===== src/rtl/pipe_hazard_ctrl_pkg.sv =====
// Shared pipeline constants and types.
// Used by the hazard controller and the stage registers.
package pipe_pkg;

  typedef enum logic [1:0] {
    RUN,
    DRAIN,
    HALTED
  } state_t;

  localparam int TRK_AW       = 8;
  localparam int DEF_DEPTH    = 3;
  localparam int DEF_LOAD_LAT = 2;
  localparam int DEF_BR_STAGE = 2;

  typedef struct packed {
    logic              vld;
    logic [TRK_AW-1:0] dst;
    logic              is_load;
  } trk_t;

  function automatic int fwd_w(input int depth);
    return $clog2(depth + 1);
  endfunction

endpackage


===== src/rtl/pipe_hazard_ctrl_if.sv =====
// ID-side hazard bundle: decode info in,
// stall/flush/forward controls out.
interface pipe_hazard_ctrl_if
  import pipe_pkg::*;
#(
  parameter int NREG  = 16,
  parameter int DEPTH = DEF_DEPTH,
  parameter int CW    = 16
);
  localparam int AW = $clog2(NREG);
  localparam int FW = fwd_w(DEPTH);

  logic          id_valid;
  logic [AW-1:0] id_src0;
  logic [AW-1:0] id_src1;
  logic          id_src0_vld;
  logic          id_src1_vld;
  logic [AW-1:0] id_dst;
  logic          id_we;
  logic          id_is_load;
  logic          id_hlt;
  logic          br_taken;
  logic          stall;
  logic          bubble_ex;
  logic          flush;
  logic [FW-1:0] fwd_sel0;
  logic [FW-1:0] fwd_sel1;
  logic          pc_freeze;
  logic          hlt;
  logic [CW-1:0] stall_cnt;

  modport master (
    output id_valid, id_src0, id_src1,
    output id_src0_vld, id_src1_vld,
    output id_dst, id_we, id_is_load,
    output id_hlt, br_taken,
    input  stall, bubble_ex, flush,
    input  fwd_sel0, fwd_sel1,
    input  pc_freeze, hlt, stall_cnt
  );

  modport slave (
    input  id_valid, id_src0, id_src1,
    input  id_src0_vld, id_src1_vld,
    input  id_dst, id_we, id_is_load,
    input  id_hlt, br_taken,
    output stall, bubble_ex, flush,
    output fwd_sel0, fwd_sel1,
    output pc_freeze, hlt, stall_cnt
  );

endinterface


===== src/rtl/pipe_hazard_ctrl_hazard_match.sv =====
// Youngest-producer priority encoder for one
// source operand against the in-flight tracker.
module hazard_match
  import pipe_pkg::*;
#(
  parameter int AW       = 4,
  parameter int DEPTH    = DEF_DEPTH,
  parameter int LOAD_LAT = DEF_LOAD_LAT,
  parameter int ZERO_REG = 1,
  parameter int FW       = fwd_w(DEPTH)
) (
  input  logic [AW-1:0]    src,
  input  logic             src_vld,
  input  trk_t [DEPTH:1]   trk,
  output logic [FW-1:0]    sel,
  output logic             ld_hit
);

  logic [TRK_AW-1:0] src_x;
  logic              live;

  always_comb begin
    src_x  = TRK_AW'(src);
    live   = src_vld & ~((ZERO_REG != 0) && (src == '0));
    sel    = '0;
    ld_hit = 1'b0;
    // oldest first so the youngest match wins
    for (int k = DEPTH; k >= 1; k--) begin
      if (live && trk[k].vld && trk[k].dst == src_x) begin
        sel    = FW'(k);
        ld_hit = trk[k].is_load && (k < LOAD_LAT);
      end
    end
  end

endmodule


===== src/rtl/pipe_hazard_ctrl.sv =====
// Hazard, forwarding and halt-drain controller
// for the five-stage pipeline.
module pipe_hazard_ctrl
  import pipe_pkg::*;
#(
  parameter int NREG     = 16,
  parameter int DEPTH    = DEF_DEPTH,
  parameter int LOAD_LAT = DEF_LOAD_LAT,
  parameter int BR_STAGE = DEF_BR_STAGE,
  parameter int ZERO_REG = 1,
  parameter int CW       = 16
) (
  input logic               clk,
  input logic               rst_n,
  pipe_hazard_ctrl_if.slave hz
);

  localparam int AW = $clog2(NREG);
  localparam int FW = fwd_w(DEPTH);

  state_t         state, state_nx;
  trk_t [DEPTH:1] trk, trk_nx;
  trk_t           ins;
  logic [CW-1:0]  cnt;
  logic [FW-1:0]  sel0, sel1;
  logic           ld0, ld1;
  logic           run, flush, stall;
  logic           wr_ok, all_idle;

  hazard_match #(
    .AW(AW), .DEPTH(DEPTH),
    .LOAD_LAT(LOAD_LAT),
    .ZERO_REG(ZERO_REG), .FW(FW)
  ) u_m0 (
    .src(hz.id_src0),
    .src_vld(hz.id_src0_vld),
    .trk(trk),
    .sel(sel0),
    .ld_hit(ld0)
  );

  hazard_match #(
    .AW(AW), .DEPTH(DEPTH),
    .LOAD_LAT(LOAD_LAT),
    .ZERO_REG(ZERO_REG), .FW(FW)
  ) u_m1 (
    .src(hz.id_src1),
    .src_vld(hz.id_src1_vld),
    .trk(trk),
    .sel(sel1),
    .ld_hit(ld1)
  );

  assign run   = (state == RUN);
  assign flush = hz.br_taken;
  assign stall = hz.id_valid & run & ~flush
               & (ld0 | ld1);

  always_comb begin
    all_idle = 1'b1;
    for (int k = 1; k <= DEPTH; k++)
      if (trk[k].vld) all_idle = 1'b0;
  end

  always_comb begin
    state_nx = state;
    unique case (state)
      RUN:
        if (hz.id_valid & hz.id_hlt
            & ~stall & ~flush)
          state_nx = DRAIN;
      DRAIN:
        if (flush)         state_nx = RUN;
        else if (all_idle) state_nx = HALTED;
      HALTED:  state_nx = HALTED;
      default: state_nx = RUN;
    endcase
  end

  always_comb begin
    wr_ok = hz.id_we
          & ~((ZERO_REG != 0) && (hz.id_dst == '0));
    ins = '{
      vld:     hz.id_valid & wr_ok & run
               & ~stall & ~flush,
      dst:     TRK_AW'(hz.id_dst),
      is_load: hz.id_is_load
    };
    trk_nx    = trk;
    trk_nx[1] = ins;
    // wrong-path instructions younger than the branch die
    for (int k = 2; k <= DEPTH; k++) begin
      trk_nx[k] = trk[k-1];
      if (flush && k <= BR_STAGE)
        trk_nx[k].vld = 1'b0;
    end
  end

  always_ff @(posedge clk) begin
    if (!rst_n) begin
      state <= RUN;
      trk   <= '0;
      cnt   <= '0;
    end else begin
      state <= state_nx;
      trk   <= trk_nx;
      if (stall && cnt != '1)
        cnt <= cnt + CW'(1);
    end
  end

  assign hz.stall     = stall;
  assign hz.bubble_ex = stall | ~run;
  assign hz.flush     = flush;
  assign hz.fwd_sel0  = sel0;
  assign hz.fwd_sel1  = sel1;
  assign hz.pc_freeze = ~run;
  assign hz.hlt       = (state == HALTED);
  assign hz.stall_cnt = cnt;

endmodule


===== src/flat_wrapper.sv =====
// flat-port wrapper written by rule: the top's interface ports become plain ports
module pipe_hazard_ctrl_flat import pipe_pkg::*;
#(
  parameter int NREG     = 16,
  parameter int DEPTH    = DEF_DEPTH,
  parameter int LOAD_LAT = DEF_LOAD_LAT,
  parameter int BR_STAGE = DEF_BR_STAGE,
  parameter int ZERO_REG = 1,
  parameter int CW       = 16
)
  (clk, rst_n, hz_id_valid, hz_id_src0, hz_id_src1, hz_id_src0_vld, hz_id_src1_vld, hz_id_dst, hz_id_we, hz_id_is_load, hz_id_hlt, hz_br_taken, hz_stall, hz_bubble_ex, hz_flush, hz_fwd_sel0, hz_fwd_sel1, hz_pc_freeze, hz_hlt, hz_stall_cnt);
  pipe_hazard_ctrl_if #(.NREG(NREG), .DEPTH(DEPTH), .CW(CW)) hz_i ();
  input logic clk;
  input logic rst_n;
  input wire logic [$bits(hz_i.id_valid)-1:0] hz_id_valid;
  input wire logic [$bits(hz_i.id_src0)-1:0] hz_id_src0;
  input wire logic [$bits(hz_i.id_src1)-1:0] hz_id_src1;
  input wire logic [$bits(hz_i.id_src0_vld)-1:0] hz_id_src0_vld;
  input wire logic [$bits(hz_i.id_src1_vld)-1:0] hz_id_src1_vld;
  input wire logic [$bits(hz_i.id_dst)-1:0] hz_id_dst;
  input wire logic [$bits(hz_i.id_we)-1:0] hz_id_we;
  input wire logic [$bits(hz_i.id_is_load)-1:0] hz_id_is_load;
  input wire logic [$bits(hz_i.id_hlt)-1:0] hz_id_hlt;
  input wire logic [$bits(hz_i.br_taken)-1:0] hz_br_taken;
  output wire logic [$bits(hz_i.stall)-1:0] hz_stall;
  output wire logic [$bits(hz_i.bubble_ex)-1:0] hz_bubble_ex;
  output wire logic [$bits(hz_i.flush)-1:0] hz_flush;
  output wire logic [$bits(hz_i.fwd_sel0)-1:0] hz_fwd_sel0;
  output wire logic [$bits(hz_i.fwd_sel1)-1:0] hz_fwd_sel1;
  output wire logic [$bits(hz_i.pc_freeze)-1:0] hz_pc_freeze;
  output wire logic [$bits(hz_i.hlt)-1:0] hz_hlt;
  output wire logic [$bits(hz_i.stall_cnt)-1:0] hz_stall_cnt;
  assign hz_i.id_valid = hz_id_valid;
  assign hz_i.id_src0 = hz_id_src0;
  assign hz_i.id_src1 = hz_id_src1;
  assign hz_i.id_src0_vld = hz_id_src0_vld;
  assign hz_i.id_src1_vld = hz_id_src1_vld;
  assign hz_i.id_dst = hz_id_dst;
  assign hz_i.id_we = hz_id_we;
  assign hz_i.id_is_load = hz_id_is_load;
  assign hz_i.id_hlt = hz_id_hlt;
  assign hz_i.br_taken = hz_br_taken;
  assign hz_stall = hz_i.stall;
  assign hz_bubble_ex = hz_i.bubble_ex;
  assign hz_flush = hz_i.flush;
  assign hz_fwd_sel0 = hz_i.fwd_sel0;
  assign hz_fwd_sel1 = hz_i.fwd_sel1;
  assign hz_pc_freeze = hz_i.pc_freeze;
  assign hz_hlt = hz_i.hlt;
  assign hz_stall_cnt = hz_i.stall_cnt;
  pipe_hazard_ctrl #(.NREG(NREG), .DEPTH(DEPTH), .LOAD_LAT(LOAD_LAT), .BR_STAGE(BR_STAGE), .ZERO_REG(ZERO_REG), .CW(CW)) u_core (.clk(clk), .rst_n(rst_n), .hz(hz_i));
endmodule

===== config.mk =====
export PLATFORM = asap7
export DESIGN_NAME = pipe_hazard_ctrl_flat
export DESIGN_NICKNAME = d
export VERILOG_FILES = /design/src/rtl/pipe_hazard_ctrl_pkg.sv /design/src/rtl/pipe_hazard_ctrl_if.sv /design/src/rtl/pipe_hazard_ctrl_hazard_match.sv /design/src/rtl/pipe_hazard_ctrl.sv /design/src/flat_wrapper.sv
export SDC_FILE = /design/constraint.sdc
export NUM_CORES = 1
export LEC_CHECK = 0
export ABC_AREA = 0
export CAP_MARGIN = 10
export CORE_ASPECT_RATIO = 2
export CORE_MARGIN = 2
export CORE_UTILIZATION = 65
export CORNER = TC
export CTS_CLUSTER_SIZE = 16
export DETAILED_ROUTE_END_ITERATION = 7
export DONT_BUFFER_PORTS = 1
export PLACE_DENSITY = 0.94
export SLEW_MARGIN = 10
export SYNTH_ARGS = -nofsm -noshare
export SYNTH_HDL_FRONTEND = slang
export SYNTH_SLANG_ARGS = --single-unit

===== constraint.sdc =====
# times in ps, capacitances in fF
create_clock -name clk -period 930 [get_ports clk]
set_input_delay 279 -clock clk [delete_from_list [all_inputs] [get_ports clk]]
set_output_delay 279 -clock clk [all_outputs]
set_load 5 [all_outputs]

* Word-level counts from Yosys, hierarchy flattened *
Cells that the tools add are included.

cells by class
  add/subtract/negate cells = 1
  equality and inequality tests = 11
  muxes and demuxes = 15
  bitwise logic cells = 22
  reductions and logical operators = 19

operators by type and width
  kind                   count
  $eq 8x4->1             6
  $mux 2                 9
  $add 16x1->16 const B  1
  $ne 16x16->1 const B   1
  $and 1x1->1            13
  $logic_and 1x1->1      13
  $logic_not 4->1        3
  $not 1->1              7
  $pmux 2 s3             1
  $mux 1                 5
  $ne 3x2->1 const B     1
  $eq 2x1->1 const B     1
  $eq 2x2->1 const B     1
  $logic_not 2->1        1
  $ne 2x2->1 const B     1
  $or 1x1->1             2
  $reduce_and 2->1       1
  $reduce_or 2->1        1

word-level totals
  flip-flop bits (word level) = 46
  input bits = 21
  output and inout port bits = 25
  word-level logic and storage cells = 78

* Logic depth before layout (Yosys ltp) *
Gate-level depths: netlist (run 1).

  depth in word-level cells = 13
  gate-level depth with buffers = 8

* Cells and area by module *
A second synthesis (run 1) with hierarchy kept.

second synthesis, totals
  cells, all modules = 275
  area total of the unflattened synthesis = 32.528 um2

by module, submodules not included
  module            times used  cells each  area each (um2)
  pipe_hazard_ctrl  1           193         24.480
  hazard_match      2           41          4.024

* Worst setup path before layout (run 1) *
OpenSTA, ideal clock, no wires.

  path kind = in2out
  start point = input hz_id_src1[0]
  end point = output hz_bubble_ex
  arrival = 501.4 ps
  slack = 149.6 ps
  cell stages on the path = 8
  cells stage by stage = XNOR2x2 OR3x1 OR5x1 AO21x1 BUFx6f INVx3 NOR2x1 INVx1

between the ends
  longest elaborated chain between the ends = 9
  elaborated cells on any way between the ends = 10

RTL lines
  element              line                                 text
  start, declared      flat_wrapper.sv:17                   input wire logic [$bits(hz_i.id_src1)-1:0] hz_id_src1;
  $logic_not 4->1      pipe_hazard_ctrl_hazard_match.sv:24  live = src_vld & ~((ZERO_REG != 0) && (src == '0));
  $not 1->1            pipe_hazard_ctrl_hazard_match.sv:24
  $and 1x1->1          pipe_hazard_ctrl_hazard_match.sv:24
  $logic_and 1x1->1    pipe_hazard_ctrl_hazard_match.sv:29  if (live && trk[k].vld && trk[k].dst == src_x) begin
  $logic_and 1x1->1 *  pipe_hazard_ctrl_hazard_match.sv:29
  $mux 1 *             pipe_hazard_ctrl_hazard_match.sv:29
  $or 1x1->1 *         pipe_hazard_ctrl.sv:57               & (ld0 | ld1);
  $and 1x1->1 *        pipe_hazard_ctrl.sv:57
  net hz_stall         flat_wrapper.sv:25                   output wire logic [$bits(hz_i.stall)-1:0] hz_stall;
  $or 1x1->1 *         pipe_hazard_ctrl.sv:113              assign hz.bubble_ex = stall | ~run;
  end, declared        flat_wrapper.sv:26                   output wire logic [$bits(hz_i.bubble_ex)-1:0] hz_bubble_ex;

The timed path passes the listed nets; every way through them passes the cells marked *.

* Worst setup path after layout (run 1) *
Ends and elaborated chain as after synthesis.

==> results by group, run 1 <==
STA
  – Final hold violations: 0
  – Max Transition Viols Final: 0
  – Max Freq: 1277 MHz
  – Slew @ Worst Pin: 122.5 ps
  – Final min period: 782.9 ps
  – Final setup viols: 0
  – Tcrit/Tclk final: 0.8418
  – Relative slew slack: 0.6172
  – RSZ-0062 raised after global routing: false
  – Final Hold Slack: 56.17 ps
  – TNS Setup: 0 ps
  – Worst Skew: 4.713 ps

Placement
  – IO Port Bufs: 0
  – GPL Wtd Cong: 0.5814
  – DP Cell Count: 265
  – HPWL Detailed: 465.8 microns

Clock network
  – CTS H-tree lvls: 2
  – CTS buffer count: 5
  – Reg clk slew, reported paths: 31 ps
  – CTS tree: done
  – Clock Path Buffers: 2
  – Resized cells post-CTS: 0
  – CTS Root Cell: BUFx2
  – Clock Sinks: 34
  – Hold-fix buffers, CTS: 0
  – Clock latency on the worst-skew pair: 51 ps
  – Postcts setup bufs: 0

Yosys
  – Synth Cell Area: 27.24 sq um
  – Asr flop ratio synth: 0
  – Synth top area share: 0.3640
  – Register bit total from synthesis: 34
  – Post-Synthesis Cells: 207
  – Post-synth net total: 228
  – Post-synth cell types: 27
  – Synth Area per Inst: 0.1316 sq um
  – Main synth FF type: DFFHQNx1
  – Ys Warns: 1
  – Area contributors post-synth: DFFHQNx1 36%, XOR2x2 9.4%, OA211x2 5.1%
  – Seq/Total Area, Yosys: 0.3640
  – Synth area leader: DFFHQNx1

Pwr
  – VDD IR max: 1.194 mV
  – Sequential share of power: 0.615
  – Int Pwr: 55.84 uW
  – Switching share of power: 0.2285
  – P_leak: 0.02345 uW
  – Gate power share: 0.097
  – Power density over cell area: 2513 nW/um^2
  – Clock power share: 0.288
  – Psw: 16.54 uW

Floorplanning
  – Std-Cell Rows: 33
  – Io pins: 46
  – Die W: 8.577 microns
  – Initial core utilization: 0.6820
  – Die H: 13.15 microns
  – Core ar.: 39.93 sq um
  – Die footprint: 112.8 sq um

Route
  – M4 WL: 88 microns
  – WL final: 558 microns
  – DRT iter0 DRCs: 37
  – M3 Wirelength: 299 microns
  – WL/cell: 2.051 microns
  – # DRC: 0
  – Average vias per placed instance: 6.691
  – Via count: 1820
  – DRT Pass-1 Iters: 4
  – WL M2: 141 microns
  – Max layer used: M5
  – Number of routed nets with antenna violations: 0

Setup path
  – Startpoint Class: primary input
  – CP Class: in -> out
  – R2R Setup Slk: 566 ps
  – CP Cell Sequence: XNOR2x2, OR3x1, OR5x1, AO21x1, INVx3, NOR2x1, INVx1
  – Worst-case reg-to-reg path depth: 6
  – CP max FO: 7
  – CP Buf/Inv Count: 2
  – Critical Path Start: hz_id_src1[0]
  – Top cell family by delay on the critical path: simple AND/OR/NAND/NOR gates
  – Reg2Reg Capture Point: u_core.hz.stall_cnt[13]$_SDFFE_PN0P_
  – Crit path arrival time: 504 ps
  – CP Capture Point: hz_bubble_ex
  – Crit path capture type: output pin
  – Worst path required time: 651 ps
  – CP max stage cell: OR5x1
  – Crit path largest cell delay: 56 ps
  – R2r startpoint: u_core.hz.stall_cnt[0]$_SDFFE_PN0P_
  – WP depth: 7

Run
  – Max Cap Viol: 0

Global routing
  – Vias in the first global route: 1872
  – GRT Total Usage: 0.06014
  – Total congestion overflow: 0
  – Largest net degree at the start of global routing: 27
  – Global-route wire length before repair: 885 microns

Final layout
  – Share of layout cells above drive strength 1: 0.3155
  – Cell Count, Final, Fillers Out: 272
  – Post-layout util: 0.7214
  – Area grow syn2layout: 5.783%
  – Final net count: 227
  – Diodes inserted: 0

Status
  – Outcome: completed

Hold path
  – Worst Hold Class: reg -> reg
  – Hold Path Origin: u_core.hz.stall_cnt[15]$_SDFFE_PN0P_
cells in the mapped netlist, drive strengths merged, types with 2 or more instances:
library cell,instances
AND2,12
AND3,9
AND4,5
AO21,6
AOI21,2
BUF,9
DFFHQN,34
INV,29
NAND2,4
NOR2,13
OA21,4
OA211,12
OAI21,11
OR2,3
OR3,10
OR4,12
OR5,5
XNOR2,7
XOR2,16
placed cells by master, fill, tap and decap left out:
cell type,n
OA21x2,4
AO21x1,5
AOI21x1,2
DFFHQNx1,34
AND5x1,1
AO21x2,1
OA211x2,12
BUFx3,1
AND2x2,12
OR3x1,10
NOR3x2,1
AOI211x1,1
XNOR2x2,7
AND4x1,5
OR5x1,5
XOR2x2,16
OAI21x1,11
NOR2x1,13
OR4x1,12
NAND2x1,4
INVx1,28
OR2x4,1
AND3x1,9
OR2x2,2
INVx3,1
BUFx2,7
AO22x1,1
layer usage:
| metal | GRT usage | vias up |
|---|---|---|
| M7 | 0 | - |
| M6 | 0 | 0 |
| M5 | 0.02832 | 0 |
| M4 | 0.04409 | 28 |
| M3 | 0.1384 | 133 |
| M2 | 0.08051 | 958 |
| M1 | - | 701 |
cells by family after synthesis:
| kind of cell | share of synthesized area |
|---|---|
| xor+xnor | 0.1354 |
| compound gates | 0.1531 |
| buf+inv | 0.08244 |
| flops | 0.3640 |
| simple gates | 0.2650 |
worst reg2reg max path: stages (launching register included):
cell	delay, ps
DFFHQNx1	75
OR5x1	66
OR4x1	74
NOR3x2	46
OR5x1	45
OA211x2	30
AO21x2	17
how the worst min path moves through the flow:
stage / endpoint / slack, ps / cells after the start
6_report: u_core.hz.stall_cnt[15]$_SDFFE_PN0P_ / 56 / 1
5_1_grt: u_core.hz.stall_cnt[15]$_SDFFE_PN0P_ / 60 / 1
4_1_cts: u_core.hz.stall_cnt[15]$_SDFFE_PN0P_ / 56 / 1
3_5_place_dp: u_core.hz.stall_cnt[15]$_SDFFE_PN0P_ / 57 / 1
3_3_place_gp: u_core.hz.stall_cnt[15]$_SDFFE_PN0P_ / 56 / 1
2_1_floorplan: u_core.hz.stall_cnt[15]$_SDFFE_PN0P_ / 55 / 1
state kept, by name, indices dropped and copies added, names as in the netlist:
| register | count |
|---|---|
| u_core.state | 2 |
| u_core.hz.stall_cnt | 16 |
| u_core.trk | 16 |
power groups by stage:
stage | logic (uW) | registers [uW] | clock network [uW]
2_1_floorplan | 7.14 | 46.3 | 0
3_3_place_gp | 6.84 | 46.4 | 0
3_5_place_dp | 7.02 | 46.4 | 0
4_1_cts | 7.03 | 44.6 | 20.7
5_1_grt | 7.28 | 44.6 | 22.0
6_report | 7.00 | 44.5 | 20.9
through the flow:
stage               instance area [sq um]  power [uW]  worst slack, ps
floorplan                           27.24       53.44            149.6
global placement                    28.30       53.24            149.3
detailed placement                  28.30       53.43            147.5
CTS                                 28.81       72.30            146.5
global route                        28.81       73.92            141.5
finish                              28.81       72.40            147.1
cell type report:
class	count	area, sq um
repair buffers	1	0.08748
fillers	210	11.12
inverters	29	1.298
well taps	66	1.925
multi-input cells	135	15.08
flip-flops and latches	34	9.914
clock buffers	7	0.5103
(Power assumes the default switching activity.)
==> inputs of run 2 (changes only) <==
Settings changed: CORE_UTILIZATION 65 to 56, PLACE_DENSITY 0.94 to 0.87.
Clock period 930 ps to 670 ps, I/O delays scaled along.
==> run 2 against run 1 <==
  * Critical path depth stayed put
  * Core utilization shrank 9.2 points
  * Sequential power rose by 39%
  * Routed wire length decreased by 5.4%
  * Setup slack worse by 100 ps
  * Worst hold slack got worse by 0.22 ps
  * Clock skew grew 0.50 ps
  * First-iteration DRC count is 5.4% higher
  * Sequential cell count stayed put
  * Combinational power is 38% higher
==> results by group, run 2 (synthesis results as in run 1) <==
Status
  – Outcome: completed

Setup path
  – Crit path arrival time: 424 ps (-80 ps)
  – Startpoint Class: primary input
  – CP Class: in -> out
  – Crit path capture type: output pin
  – R2r startpoint: u_core.hz.stall_cnt[0]$_SDFFE_PN0P_
  – Critical Path Start: hz_id_src1[0]
  – Worst-case reg-to-reg path depth: 6 (unchanged)
  – Worst path required time: 469 ps (-182 ps)
  – CP max FO: 7 (unchanged)

Clock network
  – Resized cells post-CTS: 0 (unchanged)
  – Reg clk slew, reported paths: 29 ps (-2 ps)
  – Clock latency on the worst-skew pair: 51 ps (about the same)
  – CTS Root Cell: BUFx2
  – CTS buffer count: 5 (unchanged)
  – Hold-fix buffers, CTS: 0 (unchanged)
  – CTS H-tree lvls: 2 (unchanged)
  – Clock Path Buffers: 2 (unchanged)
  – Clock Sinks: 34 (unchanged)
  – CTS tree: done
  – Postcts setup bufs: 0 (unchanged)

Floorplanning
  – Die W: 8.931 microns (+4.1%)
  – Io pins: 46 (unchanged)
  – Die footprint: 123.8 sq um (+9.7%)
  – Std-Cell Rows: 35 (+6.1%)
  – Die H: 13.86 microns (+5.4%)
  – Initial core utilization: 0.5930 (-0.08898)
  – Core ar.: 45.93 sq um (+15%)

Route
  – WL/cell: 1.920 microns (-6.4%)
  – DRT Pass-1 Iters: 4 (unchanged)
  – DRT iter0 DRCs: 39 (+5.4%)
  – WL final: 528 microns (-5.4%)
  – Average vias per placed instance: 6.451 (-3.6%)
  – Via count: 1774 (-2.5%)
  – Number of routed nets with antenna violations: 0 (unchanged)
  – # DRC: 0 (unchanged)

Final layout
  – Area grow syn2layout: 6.105%
  – Share of layout cells above drive strength 1: 0.3122 (-0.003339)
  – Most common cell after layout, fill and taps aside: DFFHQNx1
  – Diodes inserted: 0 (unchanged)
  – Final net count: 227 (unchanged)
  – Fill count: 236 (+12%)
  – Commonest cells after routing, fill and taps aside: 34 x DFFHQNx1, 28 x INVx1, 16 x XOR2x2
  – Cell Count, Final, Fillers Out: 275 (+1.1%)
  – Sequential Area: 9.914 sq um (unchanged)
  – Multi-input gate area: 15.08 sq um (unchanged)

Placement
  – HPWL Detailed: 425.8 microns (-8.6%)
  – DP Cell Count: 269 (+1.5%)
  – IO Port Bufs: 0 (unchanged)
  – GPL Wtd Cong: 0.5670 (-2.5%)

STA
  – Slew @ Worst Pin: 123.8 ps (+1.305 ps)
  – Relative slew slack: 0.6132 (-0.004078)
  – Worst Skew: 5.212 ps (+0.4993 ps)
  – RSZ-0062 raised after global routing: false
  – TNS Setup: 0 ps (unchanged)
  – Final hold violations: 0 (unchanged)
  – Max Transition Viols Final: 0 (unchanged)
  – Final setup viols: 0 (unchanged)
  – Tcrit/Tclk final: 0.9331
  – Max Freq: 1599 MHz
  – Final Hold Slack: 55.95 ps (-0.2178 ps)
  – Final min period: 625.2 ps

Hold path
  – Hold path depth: 1 (unchanged)
  – Hold Path Origin: u_core.hz.stall_cnt[15]$_SDFFE_PN0P_
  – Worst Hold Class: reg -> reg

Global routing
  – Largest net degree at the start of global routing: 27 (unchanged)
  – Global-route wire length before repair: 824 microns (-6.9%)
  – Vias in the first global route: 1763 (-5.8%)
  – GRT Total Usage: 0.05238 (-0.007765)
  – Total congestion overflow: 0 (unchanged)

Run
  – Max Cap Viol: 0 (unchanged)

Pwr
  – Power density over cell area: 3470 nW/um^2 (+38%)
  – P_leak: 0.02345 uW (unchanged)
  – VDD IR max: 1.710 mV (+43%)
  – Tot Pwr: 100.3 uW (+39%)
-- run 2: cell types whose count changed in the layout (fill, tap and decap cells not counted), sizes merged --
cell and delta:
BUF -1
-- run 2: per-stage QoR --
stage | cell area (sq um) | utilization | setup WS, ps
after detailed placement | 28.42 | 0.6187 | 43.72
after global routing | 28.90 | 0.6292 | 37.31
final | 28.90 | 0.6292 | 44.80
after CTS | 28.90 | 0.6292 | 43.33
after floorplan | 27.24 | - | 45.57
after global placement | 28.42 | 0.6187 | 45.27
-- run 2: metal layers --
metal | GRT usage | vias up | wire, microns
M6 | 0 | 0 | 3
M5 | 0.02430 | 2 | 28
M4 | 0.03864 | 30 | 69
M2 | 0.07933 | 947 | 152
M7 | 0 | - | 0
M3 | 0.1132 | 95 | 275
M1 | - | 700 | -
-- run 2: final cells by class --
cell class,instances,area share
clock buffers,6,0.01665
inverters,29,0.04490
multi-input cells,135,0.5217
flip-flops and latches,34,0.3431
well taps,70,0.07064
repair buffers,1,0.003027
-- run 2: final timing paths --
path,endpoint,slack [ps]
max,hz_bubble_ex,45
min,u_core.hz.stall_cnt[15]$_SDFFE_PN0P_,56
max reg2reg,u_core.hz.stall_cnt[13]$_SDFFE_PN0P_,317
min reg2reg,u_core.hz.stall_cnt[15]$_SDFFE_PN0P_,56
-- run 2: worst max-delay path: stages --
cell	delay (ps)
XNOR2x2	31
OR3x1	30
OR5x1	56
AO21x1	34
INVx3	24
NOR2x1	15
INVx1	31
-- run 2: power by group --
| part | internal [uW] | switching, uW | leakage (uW) |
|---|---|---|---|
| registers | 60.6 | 1.23 | 0.00752 |
| clock network | 10.4 | 18.5 | 0.000477 |
| logic | 6.39 | 3.23 | 0.0155 |
| total | 77.3 | 22.9 | 0.0234 |
==> inputs of run 3 (changes only) <==
Settings changed: CELL_PAD_IN_SITES_DETAIL_PLACEMENT set to 1, CELL_PAD_IN_SITES_GLOBAL_PLACEMENT set to 1, CORE_UTILIZATION 56 to 44, PLACE_DENSITY 0.87 to not set, PLACE_DENSITY_LB_ADDON set to 0.15.
==> run 3 against run 2 <==
  * First-iteration DRC count decreased by 41%
  * Sequential power about the same
  * Combinational power increased by 0.9%
  * Via count increased by 1.4%
  * Critical endpoint unchanged
==> results by group, run 3 (synthesis results as in run 1) <==
Floorplanning
  – Std-Cell Rows: 40 (+14%)
  – Io pins: 46 (unchanged)
  – Core ar.: 59.49 sq um (+30%)
  – Die W: 9.563 microns (+7.1%)
  – Initial core utilization: 0.4578 (-0.1352)
  – Die footprint: 144.7 sq um (+17%)
  – Die H: 15.13 microns (+9.1%)

Route
  – Max layer used: M5
  – WL/cell: 2.209 microns (+15%)
  – WL M2: 171 microns (+13%)
  – DRT iter0 DRCs: 23 (-41%)
  – Average vias per placed instance: 6.268 (-2.8%)
  – Via count: 1799 (+1.4%)
  – Number of routed nets with antenna violations: 0 (unchanged)
  – M3 Wirelength: 345 microns (+25%)
  – DRT Pass-1 Iters: 2 (-2)
  – # DRC: 0 (unchanged)
  – WL final: 634 microns (+20%)
  – M4 WL: 74 microns (+7.2%)

Clock network
  – Hold-fix buffers, CTS: 0 (unchanged)
  – Clock Path Buffers: 2 (unchanged)
  – CTS buffer count: 5 (unchanged)
  – Postcts setup bufs: 0 (unchanged)
  – Reg clk slew, reported paths: 21 ps (-8 ps)
  – CTS Root Cell: BUFx4
  – CTS tree: done
  – Clock latency on the worst-skew pair: 55 ps (+4 ps)
  – Resized cells post-CTS: 0 (unchanged)
  – CTS H-tree lvls: 2 (unchanged)
  – Clock Sinks: 34 (unchanged)

STA
  – RSZ-0062 raised after global routing: false
  – Max Transition Viols Final: 0 (unchanged)
  – TNS Setup: 0 ps (unchanged)
  – Final hold violations: 0 (unchanged)
  – Worst Skew: 3.724 ps (-1.488 ps)
  – Tcrit/Tclk final: 0.9353 (+0.002143)
  – Final Hold Slack: 59.15 ps (+3.192 ps)
  – Relative slew slack: 0.6178 (+0.004609)
  – Final WS setup: 43.37 ps (-1.436 ps)
  – Final setup viols: 0 (unchanged)
  – Max Freq: 1596 MHz (-0.23%)
  – Final min period: 626.6 ps (+1.436 ps)
  – Slew @ Worst Pin: 122.3 ps (-1.475 ps)

Placement
  – DP Cell Count: 279 (+3.7%)
  – IO Port Bufs: 0 (unchanged)
  – Pre-CTS setup slack: 42.17 ps (-1.542 ps)
  – HPWL Detailed: 529 microns (+24%)
  – Placement Cell Area: 28.71 sq um (+1.0%)
  – GPL Wtd Cong: 0.5438 (-4.1%)

Final layout
  – Most common cell after layout, fill and taps aside: DFFHQNx1
  – Area grow syn2layout: 8.567%
  – Commonest cells after routing, fill and taps aside: 34 x DFFHQNx1, 28 x INVx1, 16 x XOR2x2
  – Fill count: 412 (+75%)
  – Share of layout cells above drive strength 1: 0.3188 (+0.006645)
  – Final net count: 227 (unchanged)
  – Post-route cell area: 29.57 sq um (+2.3%)
  – Cell Count, Final, Fillers Out: 287 (+4.4%)
  – Diodes inserted: 0 (unchanged)

Hold path
  – Worst Hold Class: reg -> reg
  – WHS Endpoint: u_core.hz.stall_cnt[15]$_SDFFE_PN0P_
  – Hold path depth: 1 (unchanged)
  – Hold Path Origin: u_core.hz.stall_cnt[15]$_SDFFE_PN0P_

Pwr
  – VDD IR max: 1.911 mV (+12%)
  – Int Pwr: 88.75 uW (+15%)
  – Sequential share of power: 0.546 (-0.070)
  – Gate power share: 0.086 (-0.010)
  – Switching share of power: 0.2180 (-0.01059)
  – Psw: 24.75 uW (+8.0%)
  – P_leak: 0.02398 uW (+2.3%)
  – Clock power share: 0.368 (+0.080)
  – Power density over cell area: 3839 nW/um^2 (+11%)

Global routing
  – Total congestion overflow: 0 (unchanged)
  – Largest net degree at the start of global routing: 27 (unchanged)
  – Vias in the first global route: 1863 (+5.7%)
  – GRT Total Usage: 0.05228 (-0.00009862)
  – Global-route wire length before repair: 945 microns (+15%)

Setup path
  – R2r startpoint: u_core.hz.stall_cnt[0]$_SDFFE_PN0P_
  – Worst path required time: 469 ps (about the same)
  – Worst-case reg-to-reg path depth: 6 (unchanged)
  – Crit path arrival time: 426 ps (about the same)
  – CP Class: in -> out
  – Crit path capture type: output pin
  – CP max FO: 7 (unchanged)
  – R2R Setup Slk: 310 ps (-7 ps)
  – Startpoint Class: primary input
  – Reg2Reg Capture Point: u_core.hz.stall_cnt[13]$_SDFFE_PN0P_

Status
  – Outcome: completed

Run
  – Max Cap Viol: 0 (unchanged)
-- run 3: cell types whose count changed in the layout (fill, tap and decap cells not counted) --
cell / delta
BUFx2: -5
BUFx4: +5
BUFx4f: +2
-- run 3: final cells by class --
class                           instances  area, sq um  share of cell area
Multi-Input combinational cell        135        15.08              0.5099
Inverter                               29        1.298             0.04389
Clock buffer                            8       0.8602             0.02909
Sequential cell                        34        9.914              0.3353
Timing Repair Buffer                    1      0.08748            0.002959
Tap cell                               80        2.333             0.07890
-- run 3: power groups by stage --
stage | clock [uW] | combinational [uW] | sequential, uW
global route | 43.5 | 10.1 | 62.1
CTS | 42.2 | 9.82 | 62.0
floorplan | 0 | 9.91 | 64.3
finish | 41.8 | 9.72 | 62.0
global placement | 0 | 9.59 | 64.4
detailed placement | 0 | 9.80 | 64.5
-- run 3: stage by stage --
stage / util / power (uW)
floorplan: - / 74.16
global placement: 0.4826 / 74.01
detailed placement: 0.4826 / 74.27
CTS: 0.4971 / 114.0
global route: 0.4971 / 115.7
finish: 0.4971 / 113.5
-- run 3: worst max-delay path, stage by stage --
cell and delay [ps]:
XNOR2x2 32, OR3x1 30, OR5x1 56, AO21x1 35
INVx3 24, NOR2x1 14, INVx1 31
-- run 3: routing by layer --
metal  GRT usage  vias to the layer above
M4       0.03342                       29
M7             0                        -
M1             -                      702
M3        0.1209                       96
M6             0                        0
M5       0.02679                        0
M2       0.07081                      972
-- run 3: worst max path at each step --
stage / startpoint / to / slack (ps)
floorplan: hz_id_src1[0] / hz_bubble_ex / 46
global placement: hz_id_src1[0] / hz_bubble_ex / 44
detailed placement: hz_id_src1[0] / hz_bubble_ex / 42
CTS: hz_id_src1[0] / hz_bubble_ex / 42
global route: hz_id_src1[0] / hz_bubble_ex / 36
finish: hz_id_src1[0] / hz_bubble_ex / 43
